`src/rtl/bus_arb8_if.sv`:
```
// Request/grant bundle between eight requesting units and the bus arbiter.
// Latency: none, plain wires.
// Backpressure: none; a requester simply holds req until it sees its gnt bit.
interface bus_arb8_if;
    logic [7:0] req;   // bit i: source i wants the shared mux
    logic       done;  // current owner ends its tenure this cycle
    logic [7:0] gnt;   // one-hot grant, zero when idle
    logic [2:0] sel;   // mux select: index of current/last owner
    logic       busy;  // a grant is active

    // Requester side: drives requests/done, observes grant state.
    modport master (
        output req,
        output done,
        input  gnt,
        input  sel,
        input  busy
    );

    // Arbiter side.
    modport slave (
        input  req,
        input  done,
        output gnt,
        output sel,
        output busy
    );
endinterface

```
`src/rtl/bus_arb8.sv`:
```
// Round-robin arbiter for an 8-source shared datapath mux, with a tenure limit.
// Latency: request to grant one edge; hand-over happens on the releasing edge, no idle bubble.
// Backpressure: requesters hold req until granted; a tenure ends on done, req drop, or MAX_HOLD cycles.
module bus_arb8 #(
    parameter int unsigned MAX_HOLD = 16   // 0 = unlimited tenure, else 1..255
) (
    input  logic       clk,
    input  logic       rst,
    bus_arb8_if.slave  bus
);

    typedef enum logic {
        IDLE  = 1'b0,
        GRANT = 1'b1
    } state_t;

    // Last value hold_q reaches before a forced release; unused when MAX_HOLD is 0.
    localparam logic [7:0] HOLD_LAST = 8'(MAX_HOLD - 1);

    state_t     state_q, state_d;
    logic [2:0] ptr_q, ptr_d;
    logic [2:0] owner_q, owner_d;
    logic [7:0] hold_q, hold_d;
    logic [7:0] gnt_q, gnt_d;

    logic [2:0] search_base;
    logic [2:0] search_idx;
    logic [2:0] cand;
    logic       search_vld;
    logic       limit_hit;
    logic       release_w;

    // Release conditions for the current owner; other sources' req bits play no part.
    always_comb begin
        limit_hit = (MAX_HOLD != 0) && (hold_q == HOLD_LAST);
        release_w = bus.done || !bus.req[owner_q] || limit_hit;
    end

    // Priority search from the base index upward with wrap; in GRANT the base is owner+1
    // so a hand-over can be resolved in the same cycle the release is seen.
    always_comb begin
        search_base = (state_q == GRANT) ? 3'(owner_q + 3'd1) : ptr_q;
        search_vld  = 1'b0;
        search_idx  = search_base;
        cand        = search_base;
        for (int k = 0; k < 8; k++) begin
            cand = 3'(search_base + 3'(k));
            if (!search_vld && bus.req[cand]) begin
                search_vld = 1'b1;
                search_idx = cand;
            end
        end
    end

    // Next-state logic: grant from idle, extend tenure, or release and hand over.
    always_comb begin
        state_d = state_q;
        ptr_d   = ptr_q;
        owner_d = owner_q;
        hold_d  = hold_q;
        case (state_q)
            IDLE: begin
                // done is meaningless without an owner, so only req matters here.
                if (search_vld) begin
                    state_d = GRANT;
                    owner_d = search_idx;
                    hold_d  = 8'd0;
                end
            end
            GRANT: begin
                if (release_w) begin
                    ptr_d = 3'(owner_q + 3'd1);
                    if (search_vld) begin
                        owner_d = search_idx;
                        hold_d  = 8'd0;
                    end else begin
                        state_d = IDLE;
                    end
                end else begin
                    hold_d = 8'(hold_q + 8'd1);
                end
            end
            default: begin
                state_d = IDLE;
            end
        endcase
        gnt_d = (state_d == GRANT) ? (8'b1 << owner_d) : 8'h00;
    end

    // State and output registers; reset clears grant asynchronously.
    always_ff @(posedge clk or posedge rst) begin
        if (rst) begin
            state_q <= IDLE;
            ptr_q   <= 3'd0;
            owner_q <= 3'd0;
            hold_q  <= 8'd0;
            gnt_q   <= 8'h00;
        end else begin
            state_q <= state_d;
            ptr_q   <= ptr_d;
            owner_q <= owner_d;
            hold_q  <= hold_d;
            gnt_q   <= gnt_d;
        end
    end

    // Outputs come straight from registers; sel keeps the last owner while idle.
    always_comb begin
        bus.gnt  = gnt_q;
        bus.sel  = owner_q;
        bus.busy = (state_q == GRANT);
    end

endmodule

```
`src/flat_wrapper.sv`:
```
// flat-port wrapper written by rule: the top's interface ports become plain ports
module bus_arb8_flat 
#(
    parameter int unsigned MAX_HOLD = 16                                       
)
  (clk, rst, bus_req, bus_done, bus_gnt, bus_sel, bus_busy);
  bus_arb8_if bus_i ();
  input  logic clk;
  input  logic rst;
  input wire logic [$bits(bus_i.req)-1:0] bus_req;
  input wire logic [$bits(bus_i.done)-1:0] bus_done;
  output wire logic [$bits(bus_i.gnt)-1:0] bus_gnt;
  output wire logic [$bits(bus_i.sel)-1:0] bus_sel;
  output wire logic [$bits(bus_i.busy)-1:0] bus_busy;
  assign bus_i.req = bus_req;
  assign bus_i.done = bus_done;
  assign bus_gnt = bus_i.gnt;
  assign bus_sel = bus_i.sel;
  assign bus_busy = bus_i.busy;
  bus_arb8 #(.MAX_HOLD(MAX_HOLD)) u_core (.clk(clk), .rst(rst), .bus(bus_i));
endmodule
```
`config.mk`:
```
export PLATFORM = ihp-sg13g2
export DESIGN_NAME = bus_arb8_flat
export DESIGN_NICKNAME = d
export VERILOG_FILES = /design/src/rtl/bus_arb8_if.sv /design/src/rtl/bus_arb8.sv /design/src/flat_wrapper.sv
export SDC_FILE = /design/constraint.sdc
export NUM_CORES = 1
export LEC_CHECK = 0
export BUFFER_PORTS_ARGS = -buffer_cell sg13g2_buf_1
export CORE_MARGIN = 24
export CORE_UTILIZATION = 29
export DETAILED_ROUTE_END_ITERATION = 8
export GPL_TIMING_DRIVEN = 1
export PLACE_DENSITY = 0.47
export SYNTH_ARGS = -nofsm -noshare
export SYNTH_HDL_FRONTEND = slang
export SYNTH_SLANG_ARGS = --single-unit
```
`constraint.sdc`:
```
create_clock -name clk -period 5.2 [get_ports clk]
set_input_delay 0.52 -clock clk [delete_from_list [all_inputs] [get_ports clk]]
set_output_delay 0.52 -clock clk [all_outputs]
set_load 0.02 [all_outputs]
```
`ihp-sg13g2_excerpts/config.mk`:
```
# Excerpt of ihp-sg13g2/config.mk
# A value set with ?= is a default, which the design's own settings replace.
export DONT_USE_CELLS += \
sg13g2_lgcp_1 \
sg13g2_sighold \
sg13g2_slgcp_1 \
sg13g2_dfrbp_2
export CORE_MARGIN ?= 17.5
export PLACE_DENSITY ?= 0.65
export MIN_ROUTING_LAYER    ?= Metal2
export MAX_ROUTING_LAYER    ?= Metal5
```
`ihp-sg13g2_excerpts/tech.lef`:
```
# Excerpt of ihp-sg13g2/lef/sg13g2_tech.lef
LAYER Metal2
  TYPE ROUTING ;
  DIRECTION VERTICAL ;
  PITCH 0.48 ;
  WIDTH 0.20 ;
END Metal2
LAYER Metal3
  TYPE ROUTING ;
  DIRECTION HORIZONTAL ;
  PITCH 0.42 ;
  WIDTH 0.20 ;
END Metal3
LAYER Metal4
  TYPE ROUTING ;
  DIRECTION VERTICAL ;
  PITCH 0.48 ;
  WIDTH 0.20 ;
END Metal4
LAYER Metal5
  TYPE ROUTING ;
  DIRECTION HORIZONTAL ;
  PITCH 0.42 ;
  WIDTH 0.20 ;
END Metal5
# Excerpt of ihp-sg13g2/lef/sg13g2_stdcell.lef
SITE CoreSite
  CLASS CORE ;
  SIZE 0.48 BY 3.78 ;
END CoreSite
```
`ihp-sg13g2_excerpts/setRC.tcl`:
```
# Excerpt of ihp-sg13g2/setRC.tcl
# kohm/um and pF/um, for estimates until the routed wires are extracted.
set_layer_rc -layer Metal2 -resistance 2.53519E-03 -capacitance 1.69121E-04
set_layer_rc -layer Metal3 -resistance 1.54329E-03 -capacitance 1.82832E-04
set_layer_rc -layer Metal4 -resistance 6.31424E-04 -capacitance 1.66454E-04
set_layer_rc -layer Metal5 -resistance 6.84051E-04 -capacitance 8.57431E-05
set_wire_rc -signal -resistance 2.07259E-03 -capacitance 1.73072E-04
set_wire_rc -clock -resistance 2.48603E-03 -capacitance 1.44812E-04
```
`ihp-sg13g2_excerpts/cells.lib`:
```
/* Excerpt of the cell library that the flow read, with its values unchanged. Cells: for some kinds
   of gate, the type with the most instances after synthesis of the first run. Some cells of the
   worst setup path after synthesis of the first run are included. Delay tables are given for some
   arcs of that path, cut to the rows and columns near its slews and loads. Where several tables fit
   an arc's edges, the slowest sets its delay; tables that set no delay on this path are left out.
   Other cells, attributes and tables are omitted. */
/* ihp-sg13g2/lib/sg13g2_stdcell_typ_1p20V_25C.lib */
library (sg13g2_stdcell_typ_1p20V_25C) {
  delay_model : table_lookup;
  capacitive_load_unit (1,pf);
  leakage_power_unit : "1pW";
  time_unit : "1ns";
  voltage_unit : "1V";
  nom_temperature : 25;
  nom_voltage : 1.2;
  operating_conditions (sg13g2_stdcell_typ_1p20V_25C) {
    process : 1;
    temperature : 25;
    voltage : 1.2;
  }
  lu_table_template (TIMING_DELAY_7x7ds1) {
    variable_1 : input_net_transition;
    variable_2 : total_output_net_capacitance;
  }
  cell (sg13g2_a21oi_1) {
    area : 9.072;
    cell_leakage_power : 114.477;
    pin (Y) {
      direction : "output";
      function : "!((A1*A2)+B1)";
    }
    pin (A1) {
      direction : "input";
      capacitance : 0.00301392;
    }
    pin (A2) {
      direction : "input";
      capacitance : 0.00304949;
    }
    pin (B1) {
      direction : "input";
      capacitance : 0.00287829;
    }
  }
  cell (sg13g2_a22oi_1) {
    area : 10.8486;
    pin (Y) {
      direction : "output";
      function : "!((A1*A2)+(B1*B2))";
      timing () {
        related_pin : "B2";
        timing_sense : negative_unate;
        timing_type : combinational;
        when : "(A1 * !A2)";
        cell_rise (TIMING_DELAY_7x7ds1) {
          index_1 ("0.0186, 0.0966");
          index_2 ("0.001, 0.0234");
          values ( \
            "0.0488768, 0.181292", \
            "0.0767183, 0.216653" \
          );
        }
      }
    }
    pin (A1) {
      direction : "input";
      capacitance : 0.00310361;
    }
    pin (A2) {
      direction : "input";
      capacitance : 0.00309569;
    }
    pin (B1) {
      direction : "input";
      capacitance : 0.00303787;
    }
    pin (B2) {
      direction : "input";
      capacitance : 0.00301539;
    }
  }
  cell (sg13g2_buf_4) {
    area : 14.5152;
    pin (X) {
      direction : "output";
      function : "A";
      timing () {
        related_pin : "A";
        timing_sense : positive_unate;
        timing_type : combinational;
        cell_rise (TIMING_DELAY_7x7ds1) {
          index_1 ("0.0966, 0.174, 0.3294");
          index_2 ("0.001, 0.0936");
          values ( \
            "0.112562, 0.189354", \
            "0.142069, 0.221334", \
            "0.186016, 0.270647" \
          );
        }
      }
    }
    pin (A) {
      direction : "input";
      capacitance : 0.00370215;
    }
  }
  cell (sg13g2_dfrbpq_1) {
    area : 48.9888;
    cell_leakage_power : 510.516;
    pin (Q) {
      direction : "output";
      function : "IQ";
      timing () {
        related_pin : "CLK";
        timing_sense : non_unate;
        timing_type : rising_edge;
        cell_rise (TIMING_DELAY_7x7ds1) {
          index_1 ("0.0186, 0.0966");
          index_2 ("0.0234, 0.039");
          values ( \
            "0.221556, 0.264872", \
            "0.259702, 0.303134" \
          );
        }
      }
    }
    pin (CLK) {
      direction : "input";
      capacitance : 0.00276968;
    }
    pin (D) {
      direction : "input";
      capacitance : 0.00141962;
    }
    pin (RESET_B) {
      direction : "input";
      capacitance : 0.00508666;
    }
    ff (IQ,IQN) {
      clear : "RESET_B'";
      clocked_on : "CLK";
      next_state : "D";
    }
  }
  cell (sg13g2_mux2_1) {
    area : 18.144;
    pin (X) {
      direction : "output";
      function : "(!S*A0)+(S*A1)";
      timing () {
        related_pin : "A1";
        timing_sense : positive_unate;
        timing_type : combinational;
        cell_fall (TIMING_DELAY_7x7ds1) {
          index_1 ("0.0186, 0.0966, 0.174");
          index_2 ("0.001, 0.0234");
          values ( \
            "0.0969935, 0.171768", \
            "0.128675, 0.204437", \
            "0.152699, 0.230586" \
          );
        }
      }
    }
    pin (A0) {
      direction : "input";
      capacitance : 0.00278055;
    }
    pin (A1) {
      direction : "input";
      capacitance : 0.00288461;
    }
    pin (S) {
      direction : "input";
      capacitance : 0.00505031;
    }
  }
  cell (sg13g2_nand2_1) {
    area : 7.2576;
    cell_leakage_power : 81.2456;
    pin (Y) {
      direction : "output";
      function : "!(A*B)";
    }
    pin (A) {
      direction : "input";
      capacitance : 0.00288593;
    }
    pin (B) {
      direction : "input";
      capacitance : 0.00297812;
    }
  }
  cell (sg13g2_nand2b_2) {
    area : 14.5152;
    pin (Y) {
      direction : "output";
      function : "!(!A_N*B)";
      timing () {
        related_pin : "A_N";
        timing_sense : positive_unate;
        timing_type : combinational;
        cell_fall (TIMING_DELAY_7x7ds1) {
          index_1 ("0.0186, 0.0966");
          index_2 ("0.001, 0.0468");
          values ( \
            "0.0842136, 0.188233", \
            "0.122387, 0.226631" \
          );
        }
      }
    }
    pin (A_N) {
      direction : "input";
      capacitance : 0.00219968;
    }
    pin (B) {
      direction : "input";
      capacitance : 0.00561566;
    }
  }
  cell (sg13g2_nor2_1) {
    area : 7.2576;
    cell_leakage_power : 82.9235;
    pin (Y) {
      direction : "output";
      function : "!(A+B)";
    }
    pin (A) {
      direction : "input";
      capacitance : 0.00304068;
    }
    pin (B) {
      direction : "input";
      capacitance : 0.00291906;
    }
  }
  cell (sg13g2_nor3_2) {
    area : 16.3296;
    pin (Y) {
      direction : "output";
      function : "!(A+B+C)";
      timing () {
        related_pin : "B";
        timing_sense : negative_unate;
        timing_type : combinational;
        cell_rise (TIMING_DELAY_7x7ds1) {
          index_1 ("0.0186, 0.0966");
          index_2 ("0.001, 0.0468");
          values ( \
            "0.0646975, 0.269395", \
            "0.0892436, 0.298488" \
          );
        }
      }
    }
    pin (A) {
      direction : "input";
      capacitance : 0.00575969;
    }
    pin (B) {
      direction : "input";
      capacitance : 0.0057518;
    }
    pin (C) {
      direction : "input";
      capacitance : 0.00557185;
    }
  }
  cell (sg13g2_o21ai_1) {
    area : 9.072;
    cell_leakage_power : 126.64;
    pin (Y) {
      direction : "output";
      function : "!((A1+A2)*B1)";
    }
    pin (A1) {
      direction : "input";
      capacitance : 0.00337155;
    }
    pin (A2) {
      direction : "input";
      capacitance : 0.0033406;
    }
    pin (B1) {
      direction : "input";
      capacitance : 0.00320963;
    }
  }
}
```
; ---- Cells and area after synthesis of the first run, for the excerpt's cell types
[synth_cells_by_type]
columns = lib_cell, n, area_um2
row1 = o21ai_1, 26, 235.9
row2 = dfrbpq_1, 23, 1126.7
row3 = a21oi_1, 21, 190.5
row4 = nor2_1, 19, 137.9
row5 = nand2_1, 17, 123.4
row6 = mux2_1, 10, 181.4
row7 = a22oi_1, 10, 108.5
row8 = nor3_2, 1, 16.3
row9 = buf_4, 1, 14.5
row10 = nand2b_2, 1, 14.5
row11 = other types (25), 142, 1758.2
row12 = all cells, 271, 3907.8

; ---- Slew, load and delay along the worst setup path after synthesis of the first run
; OpenSTA, ideal clock, no wires.
[synth_path_start]
path_kind = register to register
launch_clock_arrival_ns = 0.0000
[synth_arcs]
columns = lib_cell, arc, edge_in_out, input_transition_ns, load_pF, arc_delay_ns
row1 = dfrbpq_1, CLK to Q, rise to rise, 0.0000, 0.0327, 0.2383
row2 = buf_4, A to X, rise to rise, 0.1405, 0.0295, 0.1533
row3 = nor2b_2, A to Y, rise to fall, 0.0508, 0.0214, 0.0579
row4 = nor2_1, B to Y, fall to rise, 0.0510, 0.0301, 0.2210
row5 = mux4_1, S0 to X, rise to fall, 0.2612, 0.0106, 0.3150
row6 = mux2_1, A1 to X, fall to fall, 0.0652, 0.0106, 0.1484
row7 = nand2b_2, A_N to Y, fall to fall, 0.0575, 0.0232, 0.1536
row8 = or4_1, A to X, fall to fall, 0.0856, 0.0030, 0.2164
row9 = a22oi_1, B2 to Y, fall to rise, 0.0423, 0.0051, 0.0820
row10 = mux2_1, S to X, rise to fall, 0.0859, 0.0058, 0.1814
row11 = nor3_2, B to Y, fall to rise, 0.0436, 0.0168, 0.1437
row12 = inv_2, A to Y, rise to fall, 0.1411, 0.0153, 0.0697
row13 = nor4_2, B to Y, fall to rise, 0.0498, 0.0014, 0.1190
[synth_path_end]
arrival_time_ns = 2.0999
required_time_ns = 5.0650
path_slack_ns = 2.9651

==> reports/results.tsv, run 1 <==
stage	metric	value	unit
floorplanning	die height	164	um
critical_path	crit-path leading delay family	simple AND/OR/NAND/NOR gates	
timing	number of max-fanout violations in the final report	0	
logic_synthesis	synthesized netlist net count	282	
flow_run	max-capacitance violation count	0	
clock_network	Clock Tree Root	sg13g2_buf_4	
clock_network	clk slew on worst S/H paths	0.05	ns
floorplanning	starting density of the core	29.8	%
clock_network	CTS Sinks	23	
timing	Worst Skew	0.00421	ns
drt	DR vias	2190	
logic_synthesis	number of cells produced by synthesis	271	
drt	Vias per Instance	7.11	
grt	vias in the first global route	2257	
clock_network	Resize count post-CTS	0	
timing	max-slew violation count	0	
grt	Metal3 track demand over resource	6.97	%
floorplanning	die width	164	um
logic_synthesis	Yosys Warn Count	1	
finish	post-synthesis to final-layout area growth	6.92	%
grt	first-pass GRT wire length	14700	um
finish	total area of multi-input combinational cells	2600	um2
drt	drt first pass iters	4	
placed_design	Port Buf Inserts	22	
clock_network	number of levels the H-tree was split into	2	
logic_synthesis	number of distinct library cells after synthesis	35	
floorplanning	Die Outline Area	26900	um2
status	status	finished clean	
logic_synthesis	Most used DFF post-synth	sg13g2_dfrbpq_1	
grt	global-route Metal2 utilization	12.4	%
clock_network	TritonCTS clock tree	built	
grt	global router's overall resource usage	4.76	%
finish	antenna diode instance count	0	
critical_path	critical path arrival	3.01	ns
finish	most used cells in the layout excluding fill and tap cells	44 x sg13g2_buf_1, 26 x sg13g2_o21ai_1, 23 x sg13g2_dfrbpq_1, 21 x sg13g2_a21oi_1, 19 x sg13g2_nor2_1	
floorplanning	number of top-level design ports	23	
timing	final period utilization	56.4	%
critical_path	logic depth of the worst path, buffers included	14	
floorplanning	number of placement rows	30	
drt	iteration-0 DRC count of the detailed router	150	
hold_path	source of the worst hold timing path	u_core.hold_q[7]	
critical_path	Required @ worst endpoint	5.27	ns
hold_path	worst hold stages	1	
logic_synthesis	number of register bits inferred by synthesis	23	
grt	GRT Residual Overflow	0	
timing	Slew HR	84.2	%
finish	filler cell count in the final layout	908	
hold_path	worst hold path class	flip-flop to flip-flop	
floorplanning	core area	13100	um2
timing	number of hold violations in the final report	0	
grt	antenna violations before repair	0	
grt	global-route layer with the greatest usage	Metal2	
timing	Finish-stage setup viols	0	
grt	largest net degree at the start of global routing	9	
critical_path	Critical Path End Type	flip-flop	
critical_path	path type of the worst setup path	flip-flop to flip-flop	
finish	share of final-layout standard cells stronger than drive strength 1	4.22	%
critical_path	cell repeated most along the worst path	sg13g2_buf_1	
critical_path	number of cells traversed by the worst register-to-register path	14	
clock_network	clock latency on the worst-skew pair	0.19	ns
grt	routing usage on Metal4	0.391	%
timing	actual slew at the worst max-slew pin	0.396	ns
drt	Remaining DRCs	0	
floorplanning	Well-Tap Cells	0	
clock_network	total of hold buffers inserted after clock tree synthesis	0	
critical_path	buffering stage count on the worst path with inverters included	4	
finish	most common cell after layout, fill and taps aside	sg13g2_buf_1	
critical_path	critical path launch point	u_core.bus.busy	
drt	post-detailed-routing wire length	9270	um
logic_synthesis	synthesized area	3910	um2
placed_design	Post-DP HPWL	7460	um
timing	peak clock frequency supported by timing	341	MHz
logic_synthesis	Mean Syn Cell Area	14.4	um2
critical_path	critical-path maximum fanout	8	
clock_network	number of buffers added by the clock tree synthesis step	5	
placed_design	Final Wtd Congestion	0.446	
finish	Reg area	1130	um2
critical_path	Setup crit start kind	flip-flop	
clock_network	buffers from clock root to sink, at most	2	
finish	total number of nets in the final design	320	
logic_synthesis	post-synthesis sequential area ratio	28.8	%
critical_path	start of the worst register-to-register path	u_core.bus.busy	
drt	routed len/inst	30.1	um
timing	unrepaired setup endpoints after global routing	false	
critical_path	largest incremental delay on the critical path	0.36	ns
timing	final worst path period need	2.94	ns
critical_path	cell-by-cell trace of the critical path	buf_1 -> nor2b_2 -> nor2_1 -> mux4_1 -> mux2_1 -> nand2b_2 -> nor4_2 -> buf_1 -> inv_1 -> nand2_1 -> nand2_1 -> o21ai_1 -> buf_1 -> and3_1	
timing	final-layout setup total negative slack	0	ns
clock_network	# Post-CTS Setup Buffers	0	
drt	number of nets with antenna violations after detailed routing	0	
critical_path	cell type of the slowest stage on the worst timing path	sg13g2_mux4_1	
-- logic make-up (layout without fill, tap and decap cells) --
family | count (synthesis) | count (layout) | share of synthesized area, %
flops | 23 | 23 | 28.8
buf+inv | 23 | 60 | 4.69
simple gates | 120 | 120 | 29.6
xor+xnor | 8 | 8 | 2.97
compound gates | 79 | 79 | 21.4
mux | 18 | 18 | 12.4
-- registers in the layout (all words and copies together), names as in the netlist --
signal           cells
u_core.bus.gnt       8
u_core.bus.busy      1
u_core.bus.sel       3
u_core.hold_q        8
u_core.ptr_q         3
-- metrics by stage --
| stage | instance area, um2 | hold WS (ns) | util [%] | setup slack, ns | cells |
|---|---|---|---|---|---|
| floorplan | 3910 | 0.272 | - | 2.97 | 271 |
| global placement | 4100 | 0.300 | 31.3 | 2.29 | 302 |
| detailed placement | 4100 | 0.290 | 31.3 | 2.27 | 302 |
| CTS | 4180 | 0.307 | 31.9 | 2.24 | 308 |
| global route | 4180 | 0.337 | 31.9 | 1.89 | 308 |
| finish | 4180 | 0.309 | 31.9 | 2.26 | 308 |
-- cells in the mapped netlist, types with 2 or more instances --
master | instances | area share, %
sg13g2_and3_1 | 10 | 3.3
sg13g2_nand2b_1 | 6 | 1.4
sg13g2_or2_1 | 5 | 1.2
sg13g2_nor2_1 | 19 | 3.5
sg13g2_or4_1 | 3 | 1.1
sg13g2_mux2_1 | 10 | 4.6
sg13g2_nand3_1 | 12 | 2.8
sg13g2_a21oi_1 | 21 | 4.9
sg13g2_xnor2_1 | 4 | 1.5
sg13g2_nand2_1 | 17 | 3.2
sg13g2_and4_1 | 2 | 0.74
sg13g2_nor4_2 | 2 | 1.1
sg13g2_nor3_1 | 8 | 1.9
sg13g2_a221oi_1 | 13 | 4.8
sg13g2_and2_1 | 13 | 3.0
sg13g2_nand4_1 | 2 | 0.56
sg13g2_nor4_1 | 9 | 2.5
sg13g2_dfrbpq_1 | 23 | 29
sg13g2_a21o_1 | 9 | 2.9
sg13g2_xor2_1 | 4 | 1.5
sg13g2_nor2b_2 | 2 | 0.65
sg13g2_nor2b_1 | 6 | 1.4
sg13g2_buf_2 | 5 | 1.2
sg13g2_buf_1 | 6 | 1.1
sg13g2_o21ai_1 | 26 | 6.0
sg13g2_mux4_1 | 8 | 7.8
sg13g2_inv_1 | 9 | 1.3
sg13g2_a22oi_1 | 10 | 2.8
-- worst reg2reg max path: stages (launching register included) --
cell and delay [ns]:
sg13g2_dfrbpq_1 0.23, sg13g2_buf_1 0.18, sg13g2_nor2b_2 0.12, sg13g2_nor2_1 0.34
sg13g2_mux4_1 0.36, sg13g2_mux2_1 0.19, sg13g2_nand2b_2 0.19, sg13g2_nor4_2 0.31
sg13g2_buf_1 0.24, sg13g2_inv_1 0.11, sg13g2_nand2_1 0.09, sg13g2_nand2_1 0.07
sg13g2_o21ai_1 0.06, sg13g2_buf_1 0.17, sg13g2_and3_1 0.15
-- routing by layer --
metal   vias up  wire (um)
Metal1     1117          -
Metal2      989       4740
Metal3       82       3900
Metal4        2        605
Metal5        -         20
-- worst paths after layout --
kind | endpoint | slack, ns
min | u_core.hold_q[7] | 0.31
min reg2reg | u_core.hold_q[7] | 0.31
max in group asynchronous | u_core.bus.gnt[7] | 4.13
max | u_core.bus.gnt[3] | 2.26
max reg2reg | u_core.bus.gnt[3] | 2.26
min in group asynchronous | u_core.hold_q[0] | 0.62
-- final cells by class --
cell class                      count  share of cell area, %
Inverter                           10                   1.35
Clock buffer                        5                   1.74
Clock inverter                      1                  0.130
Timing Repair Buffer               44                   7.64
Multi-Input combinational cell    225                   62.2
Sequential cell                    23                   27.0
Power of run 1 is left out: the tool's default activity adds up to more than one toggle a clock period on the data nets, which glitch-free logic cannot reach.
==> run 2: changes to the inputs <==
- ABC_AREA: unset -> 1
- PLACE_DENSITY: 0.47 -> 0.5
- clock period: 5.2 -> 2.7 ns (I/O delays scaled with it)
==> run 2 against run 1 <==
  * Hold slack worse by 0.012 ns
  * Synthesized cell count is 3.0% lower
  * Synthesized area is 20% lower
  * Fmax is 25% higher
  * Largest cell class unchanged
  * Global-route usage is 0.85 points lower
  * Die area is 14% lower
  * First-iteration DRC count is 56% lower
  * Via count is 22% lower
  * Register-to-register slack worse by 1.9 ns
==> reports/results.tsv, run 2 <==
stage	metric	value	unit
clock_network	buffers from clock root to sink, at most	2	
clock_network	number of buffers added by the clock tree synthesis step	5	
timing	unrepaired setup endpoints after global routing	false	
logic_synthesis	synth cell count leaders	75 x sg13g2_nand2_1, 36 x sg13g2_nand3_1, 28 x sg13g2_inv_1	
logic_synthesis	xor and xnor area share after synthesis	2.79	%
critical_path	number of cells traversed by the worst register-to-register path	23	
finish	most common cell after layout, fill and taps aside	sg13g2_nand2_1	
critical_path	path type of the worst setup path	flip-flop to flip-flop	
timing	max-slew violation count	0	
placed_design	Port Buf Inserts	22	
floorplanning	die width	152	um
floorplanning	number of top-level design ports	23	
hold_path	worst hold stages	2	
logic_synthesis	dominant cell by count in the synthesized netlist	sg13g2_nand2_1	
grt	global router's overall resource usage	3.91	%
logic_synthesis	post-synthesis share of cell area spent on and, or, nand and nor gates	43.5	%
timing	number of max-fanout violations in the final report	0	
critical_path	buffering stage count on the worst path with inverters included	3	
critical_path	Setup crit start kind	flip-flop	
placed_design	placed cell areas	3320	um2
floorplanning	starting density of the core	30.6	%
logic_synthesis	synthesized area	3120	um2
critical_path	cell-by-cell trace of the critical path	inv_2 -> nand2_1 -> nand2_2 -> buf_2 -> buf_1 -> nand2_1 -> nand2_1 -> nand2_1 -> nand2_1 -> nor2_1 -> nor2_1 -> nand3_1 -> nor2_2 -> nand3_1 -> nor2b_2 -> nand2_1 -> nand2_1 -> nand2_1 -> nand3_1 -> nand3_1 -> nand2_1 -> nand2_1 -> nor2b_1	
timing	final worst path period need	2.35	ns
grt	GRT Residual Overflow	0	
timing	Worst Skew	0.00535	ns
drt	iteration-0 DRC count of the detailed router	66	
critical_path	end of the worst register-to-register path	u_core.bus.gnt[2]	
finish	filler cell count in the final layout	716	
status	status	finished clean	
clock_network	Clock Tree Root	sg13g2_buf_4	
logic_synthesis	Most used DFF post-synth	sg13g2_dfrbpq_1	
logic_synthesis	share of the synthesized area in the top cell type	36.1	%
timing	Finish-stage setup viols	0	
critical_path	cell repeated most along the worst path	sg13g2_nand2_1	
floorplanning	core area	10200	um2
finish	total number of nets in the final design	316	
clock_network	clk slew on worst S/H paths	0.05	ns
logic_synthesis	Yosys Warn Count	1	
timing	final period utilization	87.0	%
drt	DR vias	1708	
timing	final-layout setup total negative slack	0	ns
clock_network	clock latency on the worst-skew pair	0.19	ns
hold_path	WHS Endpoint	u_core.ptr_q[0]	
hold_path	source of the worst hold timing path	u_core.ptr_q[0]	
flow_run	max-capacitance violation count	0	
clock_network	TritonCTS clock tree	built	
finish	total area of multi-input combinational cells	1770	um2
critical_path	cell type of the slowest stage on the worst timing path	sg13g2_dfrbpq_2	
drt	Vias per Instance	5.62	
critical_path	largest incremental delay on the critical path	0.22	ns
logic_synthesis	number of cells produced by synthesis	263	
critical_path	critical-path maximum fanout	8	
drt	drt first pass iters	4	
finish	cell area after layout	3440	um2
grt	largest net degree at the start of global routing	9	
critical_path	Critical Path End Type	flip-flop	
floorplanning	number of placement rows	26	
hold_path	worst hold path class	flip-flop to flip-flop	
logic_synthesis	Mean Syn Cell Area	11.9	um2
logic_synthesis	post-synthesis sequential area ratio	36.1	%
critical_path	crit-path leading delay family	simple AND/OR/NAND/NOR gates	
floorplanning	Die Outline Area	23000	um2
critical_path	start of the worst register-to-register path	u_core.bus.busy	
logic_synthesis	leading post-synthesis cells by cell area	sg13g2_dfrbpq_1 36%, sg13g2_nand2_1 17%, sg13g2_nand3_1 10%, sg13g2_o21ai_1 6.1%, sg13g2_inv_1 4.9%	
drt	number of nets with antenna violations after detailed routing	0	
logic_synthesis	number of register bits inferred by synthesis	23	
placed_design	Final Wtd Congestion	0.480	
drt	routed len/inst	20.9	um
timing	peak clock frequency supported by timing	426	MHz
grt	vias in the first global route	1771	
logic_synthesis	area fraction in compound gates after synthesis	10.3	%
timing	number of hold violations in the final report	0	
timing	actual slew at the worst max-slew pin	0.253	ns
critical_path	Required @ worst endpoint	2.77	ns
grt	antenna violations before repair	0	
floorplanning	die height	152	um
finish	Reg area	1130	um2
critical_path	reg-to-reg setup timing slack	0.35	ns
drt	Remaining DRCs	0	
critical_path	critical path arrival	2.42	ns
timing	Slew HR	89.9	%
floorplanning	Well-Tap Cells	0	
grt	first-pass GRT wire length	10600	um
logic_synthesis	number of distinct library cells after synthesis	23	
logic_synthesis	fraction of synthesized area in multiplexers	0	%
logic_synthesis	main combinational cell family by area after synthesis	simple AND/OR/NAND/NOR gates	
finish	share of final-layout standard cells stronger than drive strength 1	9.21	%
finish	most used cells in the layout excluding fill and tap cells	75 x sg13g2_nand2_1, 36 x sg13g2_nand3_1, 35 x sg13g2_buf_1, 29 x sg13g2_inv_1	
clock_network	total of hold buffers inserted after clock tree synthesis	0	
clock_network	CTS Sinks	23	
placed_design	Post-DP HPWL	5410	um
logic_synthesis	biggest area consumer among synthesized cells	sg13g2_dfrbpq_1	
logic_synthesis	synthesized netlist net count	274	
drt	post-detailed-routing wire length	6350	um
clock_network	number of levels the H-tree was split into	2	
finish	antenna diode instance count	0	
finish	post-synthesis to final-layout area growth	10.3	%
==> run 2: cells by family after synthesis <==
kind of cell,Yosys count
XOR/XNOR,6
flip-flops,23
AND/OR/NAND/NOR,164
buffers and inverters,35
AO/OA/AOI/OAI,35
==> run 2: how the worst max path moves through the flow <==
stage	from	endpoint	slack, ns	depth (start not counted)
after detailed placement	u_core.bus.sel[0]	u_core.bus.gnt[1]	0.30	19
after CTS	u_core.bus.sel[0]	u_core.bus.gnt[0]	0.28	19
after global routing	u_core.bus.busy	u_core.bus.gnt[1]	0.005	22
after floorplan	u_core.bus.sel[0]	u_core.bus.gnt[6]	0.63	17
final	u_core.bus.busy	u_core.bus.gnt[2]	0.35	23
after global placement	u_core.bus.sel[0]	u_core.bus.gnt[2]	0.24	19
==> run 2: per-stage QoR <==
step	hold WS [ns]	utilization (%)	std cells	setup WS (ns)
5_1_grt	0.326	33.8	304	0.00473
6_report	0.298	33.8	304	0.352
4_1_cts	0.302	33.3	299	0.280
2_1_floorplan	0.266	-	263	0.629
3_3_place_gp	0.293	32.5	293	0.240
3_5_place_dp	0.284	32.5	293	0.298
==> run 2: timing repair <==
item / in CTS / in global routing
setup buffers: 0 / 5
setup endpoints to repair: 0 / 6
gates resized for setup: 0 / 5
hold endpoints to repair: 0 / 0
==> run 2: final cells by class <==
type	count	share of cell area, %
clock inverters	1	0.158
flip-flops and latches	23	32.8
repair buffers	37	8.06
multi-input cells	205	51.4
inverters	33	5.48
clock buffers	5	2.11
==> run 2: worst min-delay path: stages, from the launching register on <==
cell and delay (ns):
sg13g2_dfrbpq_1 0.18, sg13g2_nand2_1 0.04, sg13g2_o21ai_1 0.04
==> run 2: per-layer routing <==
| metal | global-route usage [%] | wire length (um) |
|---|---|---|
| Metal2 | 9.87 | 3480 |
| Metal3 | 6.20 | 2770 |
| Metal5 | 0 | 0 |
| Metal4 | 0 | 95 |
Power of run 2 is left out for the same reason.
==> run 3: changes to the inputs <==
- CORE_MARGIN: 24 -> 20
==> run 3 against run 2 <==
  * Fmax decreased by 1.7%
  * Sequential share of layout area increased by 0.37 points
  * Flip-flop and latch count unchanged
  * Wire length fell by 2.1%
  * Highest routed layer unchanged
==> reports/results.tsv, run 3 (same netlist as run 2, synthesis figures left out) <==
stage	metric	value	unit
status	status	finished clean	
timing	unrepaired setup endpoints after global routing	false	
grt	first-pass GRT wire length	9870	um
critical_path	cell-by-cell trace of the critical path	xnor2_1 -> nand2_2 -> nand2_2 -> buf_1 -> nand2_2 -> xnor2_1 -> nand3_1 -> nand3_1 -> nor2_2 -> nand3_1 -> nor2b_2 -> nand2_2 -> nand2b_2 -> inv_2 -> o21ai_1 -> o21ai_1 -> nor2_2 -> nor2b_1	
critical_path	critical path arrival	2.46	ns
clock_network	# Post-CTS Setup Buffers	0	
critical_path	crit-path leading delay family	simple AND/OR/NAND/NOR gates	
finish	antenna diode instance count	0	
finish	share of final-layout standard cells stronger than drive strength 1	8.03	%
drt	number of nets with antenna violations after detailed routing	0	
floorplanning	number of top-level design ports	23	
timing	final period utilization	88.5	%
critical_path	Required @ worst endpoint	2.77	ns
placed_design	Port Buf Inserts	22	
clock_network	total of hold buffers inserted after clock tree synthesis	0	
timing	final worst path period need	2.39	ns
flow_run	max-capacitance violation count	0	
critical_path	Critical Path End Type	flip-flop	
critical_path	logic depth of the worst path, buffers included	18	
critical_path	cell repeated most along the worst path	sg13g2_nand2_2	
drt	post-detailed-routing wire length	6220	um
finish	cell area after layout	3390	um2
floorplanning	die height	144	um
grt	vias in the first global route	1669	
placed_design	Placed Instances	293	
clock_network	buffers from clock root to sink, at most	2	
drt	drt first pass iters	4	
timing	max-slew violation count	0	
timing	peak clock frequency supported by timing	419	MHz
grt	global router's overall resource usage	4.28	%
finish	post-synthesis to final-layout area growth	8.72	%
finish	most used cells in the layout excluding fill and tap cells	75 x sg13g2_nand2_1, 36 x sg13g2_nand3_1, 32 x sg13g2_buf_1, 29 x sg13g2_inv_1, 23 x sg13g2_dfrbpq_1	
clock_network	Clock Tree Root	sg13g2_buf_4	
clock_network	Resize count post-CTS	0	
critical_path	buffering stage count on the worst path with inverters included	2	
timing	actual slew at the worst max-slew pin	0.233	ns
timing	final-layout setup total negative slack	0	ns
critical_path	cell type of the slowest stage on the worst timing path	sg13g2_dfrbpq_1	
critical_path	Setup crit start kind	flip-flop	
hold_path	worst hold path class	input pin to asynchronous set/reset pin	
drt	Vias per Instance	5.74	
finish	non-filler instance count after layout	299	
floorplanning	number of placement rows	26	
timing	Finish-stage setup viols	0	
floorplanning	core area	10100	um2
grt	GRT Residual Overflow	0	
clock_network	clk slew on worst S/H paths	0.04	ns
placed_design	placed cell areas	3320	um2
drt	Remaining DRCs	0	
grt	largest net degree at the start of global routing	9	
clock_network	clock latency on the worst-skew pair	0.19	ns
finish	most common cell after layout, fill and taps aside	sg13g2_nand2_1	
floorplanning	Die Outline Area	20700	um2
clock_network	number of buffers added by the clock tree synthesis step	5	
floorplanning	Well-Tap Cells	0	
drt	routed len/inst	20.8	um
finish	filler cell count in the final layout	699	
timing	number of hold violations in the final report	0	
clock_network	number of levels the H-tree was split into	2	
floorplanning	starting density of the core	30.8	%
timing	number of max-fanout violations in the final report	0	
timing	least setup slack across all paths after layout	0.311	ns
finish	total number of nets in the final design	311	
clock_network	TritonCTS clock tree	built	
placed_design	Final Wtd Congestion	0.486	
clock_network	CTS Sinks	23	
placed_design	Post-DP HPWL	5280	um
critical_path	critical-path maximum fanout	8	
floorplanning	die width	144	um
critical_path	number of cells traversed by the worst register-to-register path	18	
critical_path	path type of the worst setup path	flip-flop to flip-flop	
timing	Worst Skew	0.00553	ns
drt	DR vias	1717	
critical_path	largest incremental delay on the critical path	0.28	ns
drt	iteration-0 DRC count of the detailed router	113	
grt	antenna violations before repair	0	
timing	Slew HR	90.7	%
placed_design	worst setup timing slack at the placement stage	0.309	ns
-- run 3: area by class of cell --
type | instances | area, um2 | share of cell area, %
Clock buffer | 5 | 72.6 | 2.14
Timing Repair Buffer | 32 | 232 | 6.84
Inverter | 33 | 189 | 5.56
Sequential cell | 23 | 1130 | 33.2
Clock inverter | 1 | 5.44 | 0.160
Multi-Input combinational cell | 205 | 1770 | 52.1
-- run 3: per-stage QoR --
stage	hold slack, ns	util (%)
floorplan	0.266	-
global placement	0.293	32.7
detailed placement	0.298	32.7
CTS	0.290	33.5
global route	0.297	33.5
finish	0.292	33.5
-- run 3: path summary, 6_finish.rpt --
kind	start	endpoint	slack [ns]
max reg2reg	u_core.bus.sel[1]	u_core.bus.gnt[3]	0.31
max	u_core.bus.sel[1]	u_core.bus.gnt[3]	0.31
max in group asynchronous	rst	u_core.hold_q[6]	1.90
min	rst	u_core.bus.gnt[2]	0.29
min reg2reg	u_core.hold_q[0]	u_core.hold_q[0]	0.31
min in group clk	u_core.hold_q[0]	u_core.hold_q[0]	0.31
-- run 3: metal layers --
layer	GRT usage, %	routed length (um)	vias to the layer above
Metal1	-	-	932
Metal2	11.1	3510	762
Metal3	6.55	2580	23
Metal4	0	126	0
Metal5	0	0	-
Power of run 3 is left out for the same reason.
